File: src/rtl/wb_axil_bridge_ctrl_pkg.sv
// Shared types and constants for the Wishbone-to-AXI4-Lite bridge controller.
// Optional phase timeout is enabled with the WB_AXIL_TIMEOUT_EN macro.
package wb_axil_bridge_ctrl_pkg;

    typedef enum logic [2:0] {
        IDLE,
        WR_REQ,
        WR_RESP,
        RD_REQ,
        RD_RESP,
        TERM
    } state_t;

    localparam logic [1:0] AXI_RESP_OKAY   = 2'b00;
    localparam logic [1:0] AXI_RESP_SLVERR = 2'b10;

    function automatic int unsigned strb_width(input int unsigned data_width);
        return data_width / 8;
    endfunction

endpackage

File: src/rtl/wb_axil_phase_timer.sv
// Per-phase wait counter for the bridge controller; only instantiated when
// WB_AXIL_TIMEOUT_EN is defined.
module wb_axil_phase_timer #(
    parameter int unsigned TIMEOUT_CYCLES = 255
) (
    input  logic clk,
    input  logic rst,
    input  logic clear,
    input  logic run,
    output logic expired
);

    localparam int unsigned CNT_W = $clog2(TIMEOUT_CYCLES + 1);

    logic [CNT_W-1:0] cnt_q;

    always_ff @(posedge clk) begin
        if (rst || clear) begin
            cnt_q <= '0;
        end else if (run && !expired) begin
            cnt_q <= cnt_q + CNT_W'(1);
        end
    end

    // The phase has been waiting TIMEOUT_CYCLES cycles once the count reaches the last index.
    assign expired = run && (cnt_q == CNT_W'(TIMEOUT_CYCLES - 1));

endmodule

File: src/rtl/wb_axil_bridge_ctrl.sv
// Single-outstanding Wishbone classic slave to AXI4-Lite master sequencer.
// Define WB_AXIL_TIMEOUT_EN to bound each AXI phase to TIMEOUT_CYCLES cycles.
module wb_axil_bridge_ctrl
    import wb_axil_bridge_ctrl_pkg::*;
#(
    parameter int unsigned ADDR_WIDTH     = 32,
    parameter int unsigned DATA_WIDTH     = 32,
    parameter int unsigned TIMEOUT_CYCLES = 255
) (
    input  logic                                  clk,
    input  logic                                  rst,
    input  logic                                  wb_cyc_i,
    input  logic                                  wb_stb_i,
    input  logic                                  wb_we_i,
    input  logic [ADDR_WIDTH-1:0]                 wb_adr_i,
    input  logic [DATA_WIDTH-1:0]                 wb_dat_i,
    input  logic [strb_width(DATA_WIDTH)-1:0]     wb_sel_i,
    output logic [DATA_WIDTH-1:0]                 wb_dat_o,
    output logic                                  wb_ack_o,
    output logic                                  wb_err_o,
    output logic                                  awvalid,
    input  logic                                  awready,
    output logic [ADDR_WIDTH-1:0]                 awaddr,
    output logic                                  wvalid,
    input  logic                                  wready,
    output logic [DATA_WIDTH-1:0]                 wdata,
    output logic [strb_width(DATA_WIDTH)-1:0]     wstrb,
    input  logic                                  bvalid,
    output logic                                  bready,
    input  logic [1:0]                            bresp,
    output logic                                  arvalid,
    input  logic                                  arready,
    output logic [ADDR_WIDTH-1:0]                 araddr,
    input  logic                                  rvalid,
    output logic                                  rready,
    input  logic [DATA_WIDTH-1:0]                 rdata,
    input  logic [1:0]                            rresp
);

    localparam int unsigned STRB_W = strb_width(DATA_WIDTH);

    state_t                  state_q, state_d;
    logic                    aw_done_q, aw_done_d;
    logic                    w_done_q, w_done_d;
    logic                    drop_q, drop_d;
    logic [1:0]              resp_q, resp_d;
    logic [ADDR_WIDTH-1:0]   adr_q, adr_d;
    logic [DATA_WIDTH-1:0]   dat_q, dat_d;
    logic [STRB_W-1:0]       sel_q, sel_d;
    logic [DATA_WIDTH-1:0]   rdat_d;
    logic                    timeout_hit;

`ifdef WB_AXIL_TIMEOUT_EN
    logic phase_run;

    assign phase_run = state_q inside {WR_REQ, WR_RESP, RD_REQ, RD_RESP};

    wb_axil_phase_timer #(
        .TIMEOUT_CYCLES (TIMEOUT_CYCLES)
    ) u_phase_timer (
        .clk     (clk),
        .rst     (rst),
        .clear   (state_d != state_q),
        .run     (phase_run),
        .expired (timeout_hit)
    );
`else
    logic unused_timeout_cfg;

    assign timeout_hit        = 1'b0;
    assign unused_timeout_cfg = ^TIMEOUT_CYCLES;
`endif

    // Only resp[1] decides ack versus err; bit 0 is captured for completeness.
    logic unused_resp_lsb;
    assign unused_resp_lsb = resp_q[0];

    assign awaddr = adr_q;
    assign araddr = adr_q;
    assign wdata  = dat_q;
    assign wstrb  = sel_q;

    always_comb begin
        // NOTE: every signal gets a hold value first so no path through the case infers a latch.
        state_d   = state_q;
        aw_done_d = aw_done_q;
        w_done_d  = w_done_q;
        drop_d    = drop_q;
        resp_d    = resp_q;
        adr_d     = adr_q;
        dat_d     = dat_q;
        sel_d     = sel_q;
        rdat_d    = wb_dat_o;

        // A master that abandons the cycle still lets the AXI side finish cleanly.
        if ((state_q inside {WR_REQ, WR_RESP, RD_REQ, RD_RESP}) && !wb_cyc_i) begin
            drop_d = 1'b1;
        end

        unique case (state_q)
            IDLE: begin
                if (wb_cyc_i && wb_stb_i) begin
                    adr_d     = wb_adr_i;
                    dat_d     = wb_dat_i;
                    sel_d     = wb_sel_i;
                    aw_done_d = 1'b0;
                    w_done_d  = 1'b0;
                    drop_d    = 1'b0;
                    resp_d    = AXI_RESP_OKAY;
                    state_d   = wb_we_i ? WR_REQ : RD_REQ;
                end
            end
            WR_REQ: begin
                if (awvalid && awready) aw_done_d = 1'b1;
                if (wvalid && wready)   w_done_d  = 1'b1;
                if (aw_done_d && w_done_d) begin
                    state_d = WR_RESP;
                end else if (timeout_hit) begin
                    resp_d  = AXI_RESP_SLVERR;
                    state_d = TERM;
                end
            end
            WR_RESP: begin
                if (bvalid) begin
                    resp_d  = bresp;
                    state_d = TERM;
                end else if (timeout_hit) begin
                    resp_d  = AXI_RESP_SLVERR;
                    state_d = TERM;
                end
            end
            RD_REQ: begin
                if (arready) begin
                    state_d = RD_RESP;
                end else if (timeout_hit) begin
                    resp_d  = AXI_RESP_SLVERR;
                    state_d = TERM;
                end
            end
            RD_RESP: begin
                if (rvalid) begin
                    rdat_d  = rdata;
                    resp_d  = rresp;
                    state_d = TERM;
                end else if (timeout_hit) begin
                    resp_d  = AXI_RESP_SLVERR;
                    state_d = TERM;
                end
            end
            TERM:    state_d = IDLE;
            default: state_d = IDLE;
        endcase
    end

    // Outputs are registered from the next-state view so they line up with state_q.
    always_ff @(posedge clk) begin
        if (rst) begin
            state_q   <= IDLE;
            aw_done_q <= 1'b0;
            w_done_q  <= 1'b0;
            drop_q    <= 1'b0;
            resp_q    <= AXI_RESP_OKAY;
            adr_q     <= '0;
            dat_q     <= '0;
            sel_q     <= '0;
            wb_dat_o  <= '0;
            wb_ack_o  <= 1'b0;
            wb_err_o  <= 1'b0;
            awvalid   <= 1'b0;
            wvalid    <= 1'b0;
            bready    <= 1'b0;
            arvalid   <= 1'b0;
            rready    <= 1'b0;
        end else begin
            state_q   <= state_d;
            aw_done_q <= aw_done_d;
            w_done_q  <= w_done_d;
            drop_q    <= drop_d;
            resp_q    <= resp_d;
            adr_q     <= adr_d;
            dat_q     <= dat_d;
            sel_q     <= sel_d;
            wb_dat_o  <= rdat_d;
            wb_ack_o  <= (state_d == TERM) && !drop_d && !resp_d[1];
            wb_err_o  <= (state_d == TERM) && !drop_d &&  resp_d[1];
            awvalid   <= (state_d == WR_REQ) && !aw_done_d;
            wvalid    <= (state_d == WR_REQ) && !w_done_d;
            bready    <= (state_d == WR_RESP);
            arvalid   <= (state_d == RD_REQ);
            rready    <= (state_d == RD_RESP);
        end
    end

endmodule

File: config.mk
export PLATFORM = ihp-sg13g2
export DESIGN_NAME = wb_axil_bridge_ctrl
export DESIGN_NICKNAME = d
export VERILOG_FILES = /design/src/rtl/wb_axil_bridge_ctrl_pkg.sv /design/src/rtl/wb_axil_phase_timer.sv /design/src/rtl/wb_axil_bridge_ctrl.sv
export SDC_FILE = /design/constraint.sdc
export NUM_CORES = 1
export LEC_CHECK = 0
export ABC_CLOCK_PERIOD_IN_PS = 2720
export BUFFER_PORTS_ARGS = -buffer_cell sg13g2_buf_2
export CAP_MARGIN = 15
export CORE_ASPECT_RATIO = 0.6
export CORE_MARGIN = 24
export CORE_UTILIZATION = 52
export CTS_CLUSTER_SIZE = 4
export DETAILED_ROUTE_END_ITERATION = 8
export GPL_TIMING_DRIVEN = 1
export PLACE_DENSITY = 0.93
export SETUP_SLACK_MARGIN = 0.02
export SYNTH_ARGS = -nofsm -noshare
export SYNTH_HDL_FRONTEND = slang
export SYNTH_SLANG_ARGS = --single-unit
export TNS_END_PERCENT = 1
File: constraint.sdc
create_clock -name clk -period 2.72 [get_ports clk]
set_input_delay 0.136 -clock clk [delete_from_list [all_inputs] [get_ports clk]]
set_output_delay 0.136 -clock clk [all_outputs]
set_load 0.01 [all_outputs]
Word level (Yosys, flattened, before mapping)
Index checks and enable logic that the tools add are counted. Widths: inputs -> output; s select.

Bits in registers: 114. Bits in latches: 0. RAM bits: 0. ROM bits: 0. Input port bits: 114. Memories kept: 0.

Add/sub/neg operators: 0. Multipliers: 0. Div/mod/pow operators: 0. $lt $le $gt $ge: 0. Eq/ne operators: 9. Shift-type cells: 0. Multiplexer cells: 22. Bitwise operators: 0. Reduce and logical (&&, ||, !) cells: 19.

Operator list (number): $mux 3 (5); $pmux 3 s5 (1); $eq 3x2->1 const B (4); $logic_and 1x1->1 (10); $eq 3x3->1 const B (3); $mux 1 (9); $mux 2 (4); $eq 3x1->1 const B (2); $pmux 2 s3 (1); $logic_not 1->1 (5); $pmux 1 s2 (2); $reduce_and 2->1 (2); $reduce_bool 4->1 (1); $logic_not 3->1 (1).

Longest topological paths before layout
Gate-level depths: netlist of the first run.

Depth after elaboration: 9. Gate-level depth with buffers: 8.

Least setup slack after synthesis of the first run
Ideal clock, no wire load.

Kind: register to register. From: register state_q[0]. To: register wb_err_o. Library setup time: 125 ps. Arrival: 869 ps. Data required time: 2595 ps. Setup slack: 1726 ps. Stages on the path, launching flop included: 7. Buffers on the path: 1. Clock period less this slack: 994 ps. Cell sequence: dfrbpq_1 -> buf_8 -> nor2b_2 -> nor2b_2 -> a221oi_1 -> nor4_2 -> nor2b_1.

Longest elaborated chain between the ends: 9.

RTL lines: start: declaration (line wb_axil_bridge_ctrl.sv:42) `state_t state_q, state_d;`; start signal: assignment (line wb_axil_bridge_ctrl.sv:175) `state_q <= state_d;`; $eq 3x1->1 (tied with other cells) (line wb_axil_bridge_ctrl.sv:96, wb_axil_bridge_ctrl.sv:100); $reduce_bool 4->1 (line wb_axil_bridge_ctrl.sv:96) `if ((state_q inside {WR_REQ, WR_RESP, RD_REQ, RD_RESP}) && !wb_cyc_i) begin`; $logic_and 1x1->1 (line wb_axil_bridge_ctrl.sv:96); $mux 1 (line wb_axil_bridge_ctrl.sv:96); $mux 1 (line wb_axil_bridge_ctrl.sv:102) `if (wb_cyc_i && wb_stb_i) begin`; $mux 1 (line wb_axil_bridge_ctrl.sv:100) `unique case (state_q)`; $logic_not 1->1 (line wb_axil_bridge_ctrl.sv:185) `wb_err_o <= (state_d == TERM) && !drop_d && resp_d[1];`; $logic_and 1x1->1 (line wb_axil_bridge_ctrl.sv:185); $logic_and 1x1->1 (*) (line wb_axil_bridge_ctrl.sv:185); end signal: assignment (line wb_axil_bridge_ctrl.sv:185); end: declaration (line wb_axil_bridge_ctrl.sv:20) `output logic wb_err_o,`.

Every way passes the cells marked *; elsewhere a longest branch is shown, timed or not. A chain may end at the register's enable or synchronous reset.

Worst setup path after layout of the first run
From: register state_q[1]. To: register adr_q[23] (netlist: araddr[23]).

Longest elaborated chain between the ends: 2.

RTL lines: $logic_not 3->1 (line wb_axil_bridge_ctrl.sv:100); $reduce_and 2->1 (no line); end signal: assignment (line wb_axil_bridge_ctrl.sv:180) `adr_q <= adr_d;`; end: declaration (line wb_axil_bridge_ctrl.sv:47) `logic [ADDR_WIDTH-1:0] adr_q, adr_d;`.

No other way between the ends.

==> flow_metrics.py, run 1 <==
metrics = {
    "layout": {
        "drive_gt1_share_pct": 28.9,
        "insertedDiodeCount": 0,
        "area.sequential_mm2": 0.00558,
        "multi_input_area_mm2": 0.00292,
        "areaGrowthSynthToFinish_pct": 66.8,
        "layout.filler_cells": 426,
        "fin_nets": 1159,
    },
    "cts": {
        "buffer_depth_of_the_longest_clock_path": 3,
        "clock_latency_ns": 0.36,
        "cts_htree_levels": 5,
        "clkSlewWorstSetupHoldPaths_ns": 0.02,
        "cts.sinks": 114,
        "cts_buffers": 49,
        "tritoncts_clock_tree": "built",
        "clock-root-buffer": "buf_8",
    },
    "die": {
        "tapCellCount": 0,
        "ios": 253,
        "fp.dieArea_mm2": 0.0331,
        "die_height_um": 151,
        "die_w_um": 219,
        "initial_core_util_pct": 54.5,
        "placementRows": 26,
        "core_box_area_mm2": 0.0168,
    },
    "sta": {
        "tns_ns": 0,
        "timing.hold.ws_ns": 0.0254,
        "final.min_clock_period_ns": 1.93,
        "timing.final.crit_share_pct": 70.8,
        "achievable-frequency_mhz": 519,
        "final-setup-viol-count": 0,
        "max_slew.worst_pin.slew_ns": 0.545,
        "fin_skew_ns": 0.0105,
        "setup_repair_after_global_routing_missed_its_margin": "no",
        "worst_slew_margin_relative_to_its_limit_pct": 78.3,
        "final_max_slew_viol_count": 0,
        "timing_hold_violations_final": 0,
        "max_fanout_violation_count": 1,
    },
    "placed_design": {
        "dpl.hpwl_um": 20100,
        "finalWeightedCongestion": 0.612,
        "port_buffers": 250,
    },
    "setup_path": {
        "arrival_time_at_the_worst_endpoint_ns": 2.17,
        "worstSetupEndpointType": "flop",
        "worstPathRequired_ns": 2.96,
        "critical_path_class": "flop to flop",
        "critical_path.max_fanout": 8,
        "r2r_cells": 7,
        "critical_path.startpoint_type": "flop",
    },
    "flow_run": {
        "maxCapViolations": 0,
    },
    "global_route": {
        "grt_use_metal3_pct": 20.0,
        "antenna_violations_before_repair": 0,
        "use_metal4_pct": 1.91,
        "grt_usage_pct": 14.2,
        "first_global_vias": 6227,
        "grt_max_degree": 17,
        "grt_remaining_overflow": 0,
        "global_route.usage.metal2_pct": 37.3,
        "first_pass_grt_wire_length_um": 51100,
        "grt_peak_use_layer": "Metal2",
    },
    "min_path": {
        "hold_path.class": "input pin to flop",
        "holdPathStages": 3,
    },
    "route": {
        "vias_per_cell": 5.78,
        "wl_per_cell_um": 33.6,
        "detail_route.drc_violations": 0,
        "drt_iter0_markers": 651,
        "count_of_vias_placed_by_the_detailed_router": 6105,
        "wl_um": 35500,
        "number_of_nets_with_antenna_violations_after_routing": 0,
        "detailedRoute.firstPassIterationCount": 4,
    },
    "run_status": {
        "violations": "fanout limit",
        "status": "finished with violations",
    },
    "synth": {
        "synthesis.area_per_instance_um2": 16.7,
        "mappedNetlistArea_mm2": 0.00916,
        "synth.yosys.warnings": 1,
        "post_synthesis_register_bit_count": 114,
        "synthDistinctLibCells": 26,
        "synthesis.instances": 548,
        "synth-seq-area-share_pct": 61.0,
    },
    "power": {
        "total_power_mw": 5.31,
        "peakVddDrop_v": 0.0115,
        "power_density_mw_per_mm2": 348,
        "p_leak_nw": 265,
    },
}
## layout by cell type (no fill, tap or decap), drive strengths merged, types with 5 or more instances in the layout
| cell | count |
|---|---|
| nor2b | 5 |
| a21oi | 106 |
| nor2 | 12 |
| dlygate4sd3 | 104 |
| dfrbpq | 114 |
| tiehi | 114 |
| nand2 | 203 |
| inv | 20 |
| buf | 349 |
## flip-flops by register name, indices dropped and copies added (netlist names)
name	flops
awvalid	1
rready	1
wb_ack_o	1
wb_err_o	1
wdata	32
araddr	32
wvalid	1
wb_dat_o	32
state_q	3
wstrb	4
resp_q	1
drop_q	1
arvalid	1
aw_done_q	1
w_done_q	1
bready	1
## synth_stat cells, drive strengths merged
cell | instances | share of area (%)
nand2 | 203 | 16
dfrbpq | 114 | 61
a21oi | 106 | 10
buf | 71 | 6.7
nor2 | 12 | 0.99
inv | 6 | 0.36
nor2b | 5 | 0.57
a22oi | 4 | 0.47
and2 | 4 | 0.40
or2 | 4 | 0.40
nand3b | 3 | 0.42
nor3 | 3 | 0.38
o21ai | 3 | 0.30
a221oi | 2 | 0.32
and4 | 2 | 0.32
nand3 | 2 | 0.20
a21o | 1 | 0.14
and3 | 1 | 0.14
nor4 | 1 | 0.24
tiehi | 1 | 0.079
## critical path, stage by stage (launching register included)
cell and delay (ns):
dfrbpq_1 0.20, or2_1 0.14, nor3_1 0.45, buf_2 0.27, buf_1 0.20, nand2_1 0.09, a21oi_1 0.08, dlygate4sd3_1 0.38
## power by group
group          internal, mW  switching [mW]
Combinational         0.208           0.219
Sequential             2.36          0.0331
Clock                  1.76           0.736
## timing repair
action / CTS / global route
endpoints found under the hold margin: 100 / 0
hold buffers: 104 / 0
setup buffers: 0 / 0
gates resized for setup: 0 / 0
## final timing paths
kind / endpoint / slack, ns / startpoint
hold / removal: wb_ack_o / 0.03 / rresp[1]
setup reg to reg: araddr[23] / 0.79 / state_q[1]
hold reg to reg: wdata[29] / 0.30 / wdata[29]
setup / recovery: araddr[23] / 0.79 / state_q[1]
## logic make-up (layout without fill, tap and decap cells)
| group | after synthesis | after routing | synth area share [%] |
|---|---|---|---|
| buffers and inverters | 77 | 473 | 7.09 |
| AOI/OAI and AO/OA | 116 | 116 | 11.7 |
| and+or+nand+nor | 240 | 240 | 20.1 |
| other | 1 | 114 | 0.0792 |
| DFF | 114 | 114 | 61.0 |
## layout make-up
| type | instances | area share, % |
|---|---|---|
| clock buffer | 49 | 9.85 |
| clock inverter | 14 | 0.499 |
| inverter | 6 | 0.214 |
| multi-input combinational | 356 | 19.1 |
| sequential | 114 | 36.6 |
| tie | 114 | 5.42 |
| timing repair buffer | 404 | 28.4 |
## per-layer routing
metal | routed length [µm] | part of all wire [%] | vias up
Metal5 | 3 | 0.0084 | -
Metal4 | 2960 | 8.3 | 2
Metal3 | 14300 | 40 | 398
Metal2 | 18200 | 51 | 2979
Metal1 | - | - | 2726
## per-stage QoR
step	util (%)	area [µm²]	worst slack, ns	instances
after floorplan	-	9980	1.73	661
after global placement	71.4	12000	1.19	890
after detailed placement	71.4	12000	1.15	890
after CTS	90.9	15300	0.857	1057
after global routing	90.9	15300	0.701	1057
final	90.9	15300	0.794	1057
(Power assumes the default switching activity.)
==> run 2, diff against run 1 <==
--- a/config.mk
+++ b/config.mk
@@ -5,16 +5,16 @@
 export SDC_FILE = /design/constraint.sdc
 export NUM_CORES = 1
 export LEC_CHECK = 0
-export ABC_CLOCK_PERIOD_IN_PS = 2720
+export ABC_CLOCK_PERIOD_IN_PS = 1800
 export BUFFER_PORTS_ARGS = -buffer_cell sg13g2_buf_2
 export CAP_MARGIN = 15
 export CORE_ASPECT_RATIO = 0.6
 export CORE_MARGIN = 24
-export CORE_UTILIZATION = 52
+export CORE_UTILIZATION = 48
 export CTS_CLUSTER_SIZE = 4
 export DETAILED_ROUTE_END_ITERATION = 8
 export GPL_TIMING_DRIVEN = 1
-export PLACE_DENSITY = 0.93
+export PLACE_DENSITY = 0.87
 export SETUP_SLACK_MARGIN = 0.02
 export SYNTH_ARGS = -nofsm -noshare
 export SYNTH_HDL_FRONTEND = slang
==> constraint.sdc (replaced) <==
create_clock -name clk -period 1.8 [get_ports clk]
set_input_delay 0.09 -clock clk [delete_from_list [all_inputs] [get_ports clk]]
set_output_delay 0.09 -clock clk [all_outputs]
set_load 0.01 [all_outputs]
==> run 2 against run 1 <==
  * The flow still finishes with violations (fanout limit)
  * Power is 51% higher
  * Wire length shrank 4.7%
  * Clock power is 52% higher
  * Register-to-register slack got worse by 0.61 ns
  * Worst setup slack worse by 0.61 ns
  * Global-route usage shrank 1.5 points
  * Critical path depth increased by 2
  * Fmax is 19% higher
  * Final cell count rose by 0.66%
  * Sequential cell count unchanged
  * Sequential share of layout area is 0.21 points lower
  * Largest cell class unchanged
==> flow_metrics.py, run 2 (synthesis results as in run 1) <==
metrics = {
    "run_status": {
        "status": "finished with violations",
        "violations": "fanout limit",
    },
    "sta": {
        "timing.final.crit_share_pct": 89.8,
        "timing.hold.ws_ns": 0.0739,
        "worst_slew_margin_relative_to_its_limit_pct": 83.4,
        "final.min_clock_period_ns": 1.62,
        "fin_skew_ns": 0.0109,
        "tns_ns": 0,
        "final_max_slew_viol_count": 0,
        "final-setup-viol-count": 0,
        "max_slew.worst_pin.slew_ns": 0.415,
        "timing_hold_violations_final": 0,
        "setup_repair_after_global_routing_missed_its_margin": "no",
        "achievable-frequency_mhz": 619,
        "max_fanout_violation_count": 1,
    },
    "layout": {
        "finalNonFillerCells": 1064,
        "layout.filler_cells": 564,
        "mostFrequentLayoutCell": "buf_2",
        "mostFrequentLayoutCells": "253 x buf_2, 203 x nand2_1, 114 x dfrbpq_1, 114 x tiehi, 107 x dlygate4sd3_1",
        "drive_gt1_share_pct": 28.9,
        "areaGrowthSynthToFinish_pct": 67.7,
        "insertedDiodeCount": 0,
        "fin_nets": 1166,
    },
    "die": {
        "initial_core_util_pct": 50.4,
        "fp.dieArea_mm2": 0.0351,
        "placementRows": 27,
        "die_w_um": 226,
        "ios": 253,
        "die_height_um": 155,
        "core_box_area_mm2": 0.0182,
        "tapCellCount": 0,
    },
    "setup_path": {
        "critical_path_class": "flop to flop",
        "worstPathRequired_ns": 2.04,
        "arrival_time_at_the_worst_endpoint_ns": 1.86,
        "critical_path.startpoint_type": "flop",
        "critical_path.slowest_cell": "dlygate4sd3_1",
        "worst-r2r-setup-slack_ns": 0.18,
        "worstSetupEndpointType": "flop",
        "path_cells": "buf_1 > nor3_2 > nand3_1 > buf_2 > buf_2 > buf_1 > nand2_1 > a21oi_1 > dlygate4sd3_1",
        "critical-path-max-stage-delay_ns": 0.39,
        "critical_path.max_fanout": 7,
    },
    "route": {
        "wl_per_cell_um": 31.8,
        "count_of_vias_placed_by_the_detailed_router": 6038,
        "wl_um": 33800,
        "detailedRoute.firstPassIterationCount": 5,
        "number_of_nets_with_antenna_violations_after_routing": 0,
        "detail_route.drc_violations": 0,
        "drt_iter0_markers": 653,
        "vias_per_cell": 5.67,
    },
    "flow_run": {
        "maxCapViolations": 0,
    },
    "cts": {
        "cts_htree_levels": 5,
        "clock-root-buffer": "buf_8",
        "buffer_depth_of_the_longest_clock_path": 3,
        "cts.sinks": 114,
        "cts_buffers": 49,
        "clock_latency_ns": 0.37,
        "tritoncts_clock_tree": "built",
        "clkSlewWorstSetupHoldPaths_ns": 0.02,
    },
    "power": {
        "peakVddDrop_v": 0.0117,
        "power_density_mw_per_mm2": 523,
        "p_leak_nw": 343,
    },
    "global_route": {
        "antenna_violations_before_repair": 0,
        "first_pass_grt_wire_length_um": 49000,
        "grt_usage_pct": 12.7,
        "first_global_vias": 6006,
        "grt_remaining_overflow": 0,
        "grt_max_degree": 17,
    },
    "min_path": {
        "hold_path.class": "input pin to flop",
    },
    "placed_design": {
        "port_buffers": 250,
        "dpl.hpwl_um": 20200,
        "placedCellCount": 893,
        "finalWeightedCongestion": 0.599,
    },
}
## run 2: cell types whose count changed in the layout (fill, tap and decap cells not counted), sizes merged
cell and delta:
buf +4, dlygate4sd3 +3
## run 2: routing by layer
metal   share of wire [%]  wire length (µm)  GRT usage (%)  up-vias
Metal1                  -                 -              -     2747
Metal2                 53             18000           34.1     2943
Metal3                 40             13500           17.9      348
Metal4                7.0              2360          0.670        0
Metal5                  0                 0              0        -
## run 2: stage by stage
stage	utilization, %	total power [mW]	worst slack (ns)	cell area (µm²)
final	84.5	8.03	0.184	15400
after global routing	84.5	8.23	0.0768	15400
after CTS	84.4	7.91	0.113	15300
after detailed placement	66.1	4.07	0.432	12000
after global placement	66.1	4.06	0.482	12000
after floorplan	-	3.85	0.806	9980
## run 2: worst paths after layout
path / startpoint / end / cells after the start
setup / recovery: state_q[1] / wdata[28] / 9
hold / removal: awready / aw_done_q / 4
setup reg to reg: state_q[1] / wdata[28] / 9
hold reg to reg: wdata[25] / wdata[25] / 2
## run 2: critical path, delay by kind of cell (launching register included)
kind | cells | cell delay [ns]
AND/OR/NAND/NOR | 3 | 0.29
buffers and inverters | 5 | 0.93
AO/OA/AOI/OAI | 1 | 0.07
flip-flops | 1 | 0.21
## run 2: timing repair
action	CTS	global route
setup endpoints to repair	0	3
hold buffers	107	0
gates resized for setup	0	2
hold endpoints to repair	104	0
setup buffers	0	1
## run 2: layout make-up
class / count / area [µm²] / area share (%)
sequential: 114 / 5580 / 36.4
clock buffer: 49 / 1500 / 9.79
multi-input combinational: 356 / 2920 / 19.0
timing repair buffer: 411 / 4410 / 28.7
clock inverter: 14 / 76.2 / 0.496
tie: 114 / 827 / 5.39
inverter: 6 / 32.7 / 0.213
## run 2: power by group
part	switching, mW	internal [mW]	total (mW)
clock network	1.13	2.65	3.78
registers	0.0466	3.56	3.61
logic	0.320	0.319	0.640
==> run 3, diff against run 2 <==
--- a/config.mk
+++ b/config.mk
@@ -14,7 +14,7 @@
 export CTS_CLUSTER_SIZE = 4
 export DETAILED_ROUTE_END_ITERATION = 8
 export GPL_TIMING_DRIVEN = 1
-export PLACE_DENSITY = 0.87
+export PLACE_DENSITY_LB_ADDON = 0.08
 export SETUP_SLACK_MARGIN = 0.02
 export SYNTH_ARGS = -nofsm -noshare
 export SYNTH_HDL_FRONTEND = slang
==> run 3 against run 2 <==
  * Worst setup slack better by 0.20 ns
  * Utilization down 0.17 points
  * Via count down 8.4%
  * Critical endpoint is now wdata[0]
  * Wire length down 12%
  * Highest routed layer unchanged
  * The flow still finishes with violations (fanout limit)
  * Sequential share of layout area up 0.073 points
==> flow_metrics.py, run 3 (synthesis results as in run 1) <==
metrics = {
    "setup_path": {
        "worstSetupEndpointType": "flop",
        "timing.rr.start": "state_q[1]",
        "arrival_time_at_the_worst_endpoint_ns": 1.64,
        "r2r_cells": 6,
        "worst_r2r_endpoint": "wdata[0]",
        "worstPathRequired_ns": 2.03,
        "critical_path_class": "flop to flop",
        "critical_path.max_fanout": 8,
        "critical_path.startpoint_type": "flop",
        "worst-r2r-setup-slack_ns": 0.39,
    },
    "placed_design": {
        "dpl.hpwl_um": 20000,
        "finalWeightedCongestion": 0.596,
        "postPlaceCellArea_mm2": 0.0120,
        "port_buffers": 250,
    },
    "die": {
        "placementRows": 27,
        "fp.dieArea_mm2": 0.0351,
        "initial_core_util_pct": 50.4,
        "tapCellCount": 0,
        "die_height_um": 155,
        "ios": 253,
        "die_w_um": 226,
        "core_box_area_mm2": 0.0182,
    },
    "cts": {
        "cts.sinks": 114,
        "postCtsSetupBuffers": 0,
        "clock-root-buffer": "buf_8",
        "buffer_depth_of_the_longest_clock_path": 3,
        "tritoncts_clock_tree": "built",
        "clkSlewWorstSetupHoldPaths_ns": 0.02,
        "clock_latency_ns": 0.37,
        "cts_htree_levels": 5,
        "cts_buffers": 49,
    },
    "flow_run": {
        "maxCapViolations": 0,
    },
    "route": {
        "wl_per_cell_um": 27.9,
        "detail_route.drc_violations": 0,
        "count_of_vias_placed_by_the_detailed_router": 5529,
        "drt_iter0_markers": 360,
        "number_of_nets_with_antenna_violations_after_routing": 0,
        "vias_per_cell": 5.20,
        "wl_um": 29700,
        "detailedRoute.firstPassIterationCount": 4,
    },
    "global_route": {
        "grt_remaining_overflow": 0,
        "grt_max_degree": 17,
        "first_global_vias": 5725,
        "antenna_violations_before_repair": 0,
        "first_pass_grt_wire_length_um": 43800,
        "grt_usage_pct": 11.2,
    },
    "min_path": {
        "hold_path.class": "input pin to flop",
        "start_point_of_the_worst_hold_path": "bresp[1]",
        "holdPathStages": 5,
        "holdPathEnd": "wb_err_o",
    },
    "sta": {
        "max_slew.worst_pin.slew_ns": 0.318,
        "timing_hold_violations_final": 0,
        "achievable-frequency_mhz": 707,
        "fin_skew_ns": 0.00890,
        "final_max_slew_viol_count": 0,
        "worst_slew_margin_relative_to_its_limit_pct": 87.3,
        "timing.final.crit_share_pct": 78.6,
        "final-setup-viol-count": 0,
        "setup_repair_after_global_routing_missed_its_margin": "no",
        "max_fanout_violation_count": 1,
        "final.min_clock_period_ns": 1.41,
        "tns_ns": 0,
    },
    "power": {
        "p_leak_nw": 331,
        "power_density_mw_per_mm2": 516,
        "peakVddDrop_v": 0.0169,
    },
    "layout": {
        "areaGrowthSynthToFinish_pct": 67.4,
        "mostFrequentLayoutCells": "250 x buf_2, 203 x nand2_1, 114 x dfrbpq_1, 114 x tiehi, 106 x a21oi_1",
        "drive_gt1_share_pct": 28.6,
        "insertedDiodeCount": 0,
        "mostFrequentLayoutCell": "buf_2",
        "fin_nets": 1166,
        "layout.cell_area.non_filler_mm2": 0.0153,
    },
    "run_status": {
        "violations": "fanout limit",
        "status": "finished with violations",
    },
}
## run 3: through the flow
step	hold WS (ns)	power [mW]	utilization, %	instances	worst slack, ns
4_1_cts	0.0471	7.89	84.4	1064	0.457
5_1_grt	0.0796	8.12	84.4	1064	0.307
2_1_floorplan	0.196	3.85	-	661	0.806
6_report	0.0530	7.91	84.4	1064	0.386
3_3_place_gp	0.261	4.06	66.2	896	0.526
3_5_place_dp	0.263	4.07	66.2	896	0.480
## run 3: how the worst max path moves through the flow
stage,startpoint,end,slack (ns),depth (start not counted)
5_1_grt,state_q[1],wb_dat_o[5],0.31,7
2_1_floorplan,state_q[0],wb_err_o,0.81,6
3_3_place_gp,state_q[1],wdata[2],0.53,6
4_1_cts,state_q[1],wdata[1],0.46,6
3_5_place_dp,state_q[1],wb_dat_o[9],0.48,7
6_report,state_q[1],wdata[0],0.39,6
## run 3: worst max-delay path: stages (launching register included)
cell	delay, ns
dfrbpq_1	0.19
or2_1	0.13
nor3_1	0.23
buf_1	0.24
buf_1	0.24
nand2_1	0.14
a21oi_1	0.11
## run 3: routing by layer
| metal | wire [µm] | share of wire (%) | GRT usage [%] |
|---|---|---|---|
| Metal5 | 0 | 0 | 0 |
| Metal4 | 1320 | 4.5 | 0.657 |
| Metal3 | 11600 | 39 | 15.7 |
| Metal2 | 16800 | 57 | 30.3 |
## run 3: layout make-up
| type | count | area (µm²) |
|---|---|---|
| clock buffers | 49 | 1500 |
| clock inverters | 14 | 76.2 |
| fillers | 629 | 2840 |
| inverters | 6 | 32.7 |
| multi-input cells | 356 | 2920 |
| flip-flops and latches | 114 | 5580 |
| tie cells | 114 | 827 |
| repair buffers | 411 | 4390 |
## run 3: where the power goes
group | switching (mW) | total (mW) | internal [mW]
Combinational | 0.301 | 0.618 | 0.317
Sequential | 0.0431 | 3.61 | 3.56
Clock | 1.04 | 3.69 | 2.65
Total | 1.38 | 7.91 | 6.53
## run 3: repair_timing
item / in CTS / in global routing
endpoints found under the setup margin: 0 / 0
hold buffers: 105 / 0
hold endpoints to repair: 107 / 0
gates resized for setup: 0 / 0
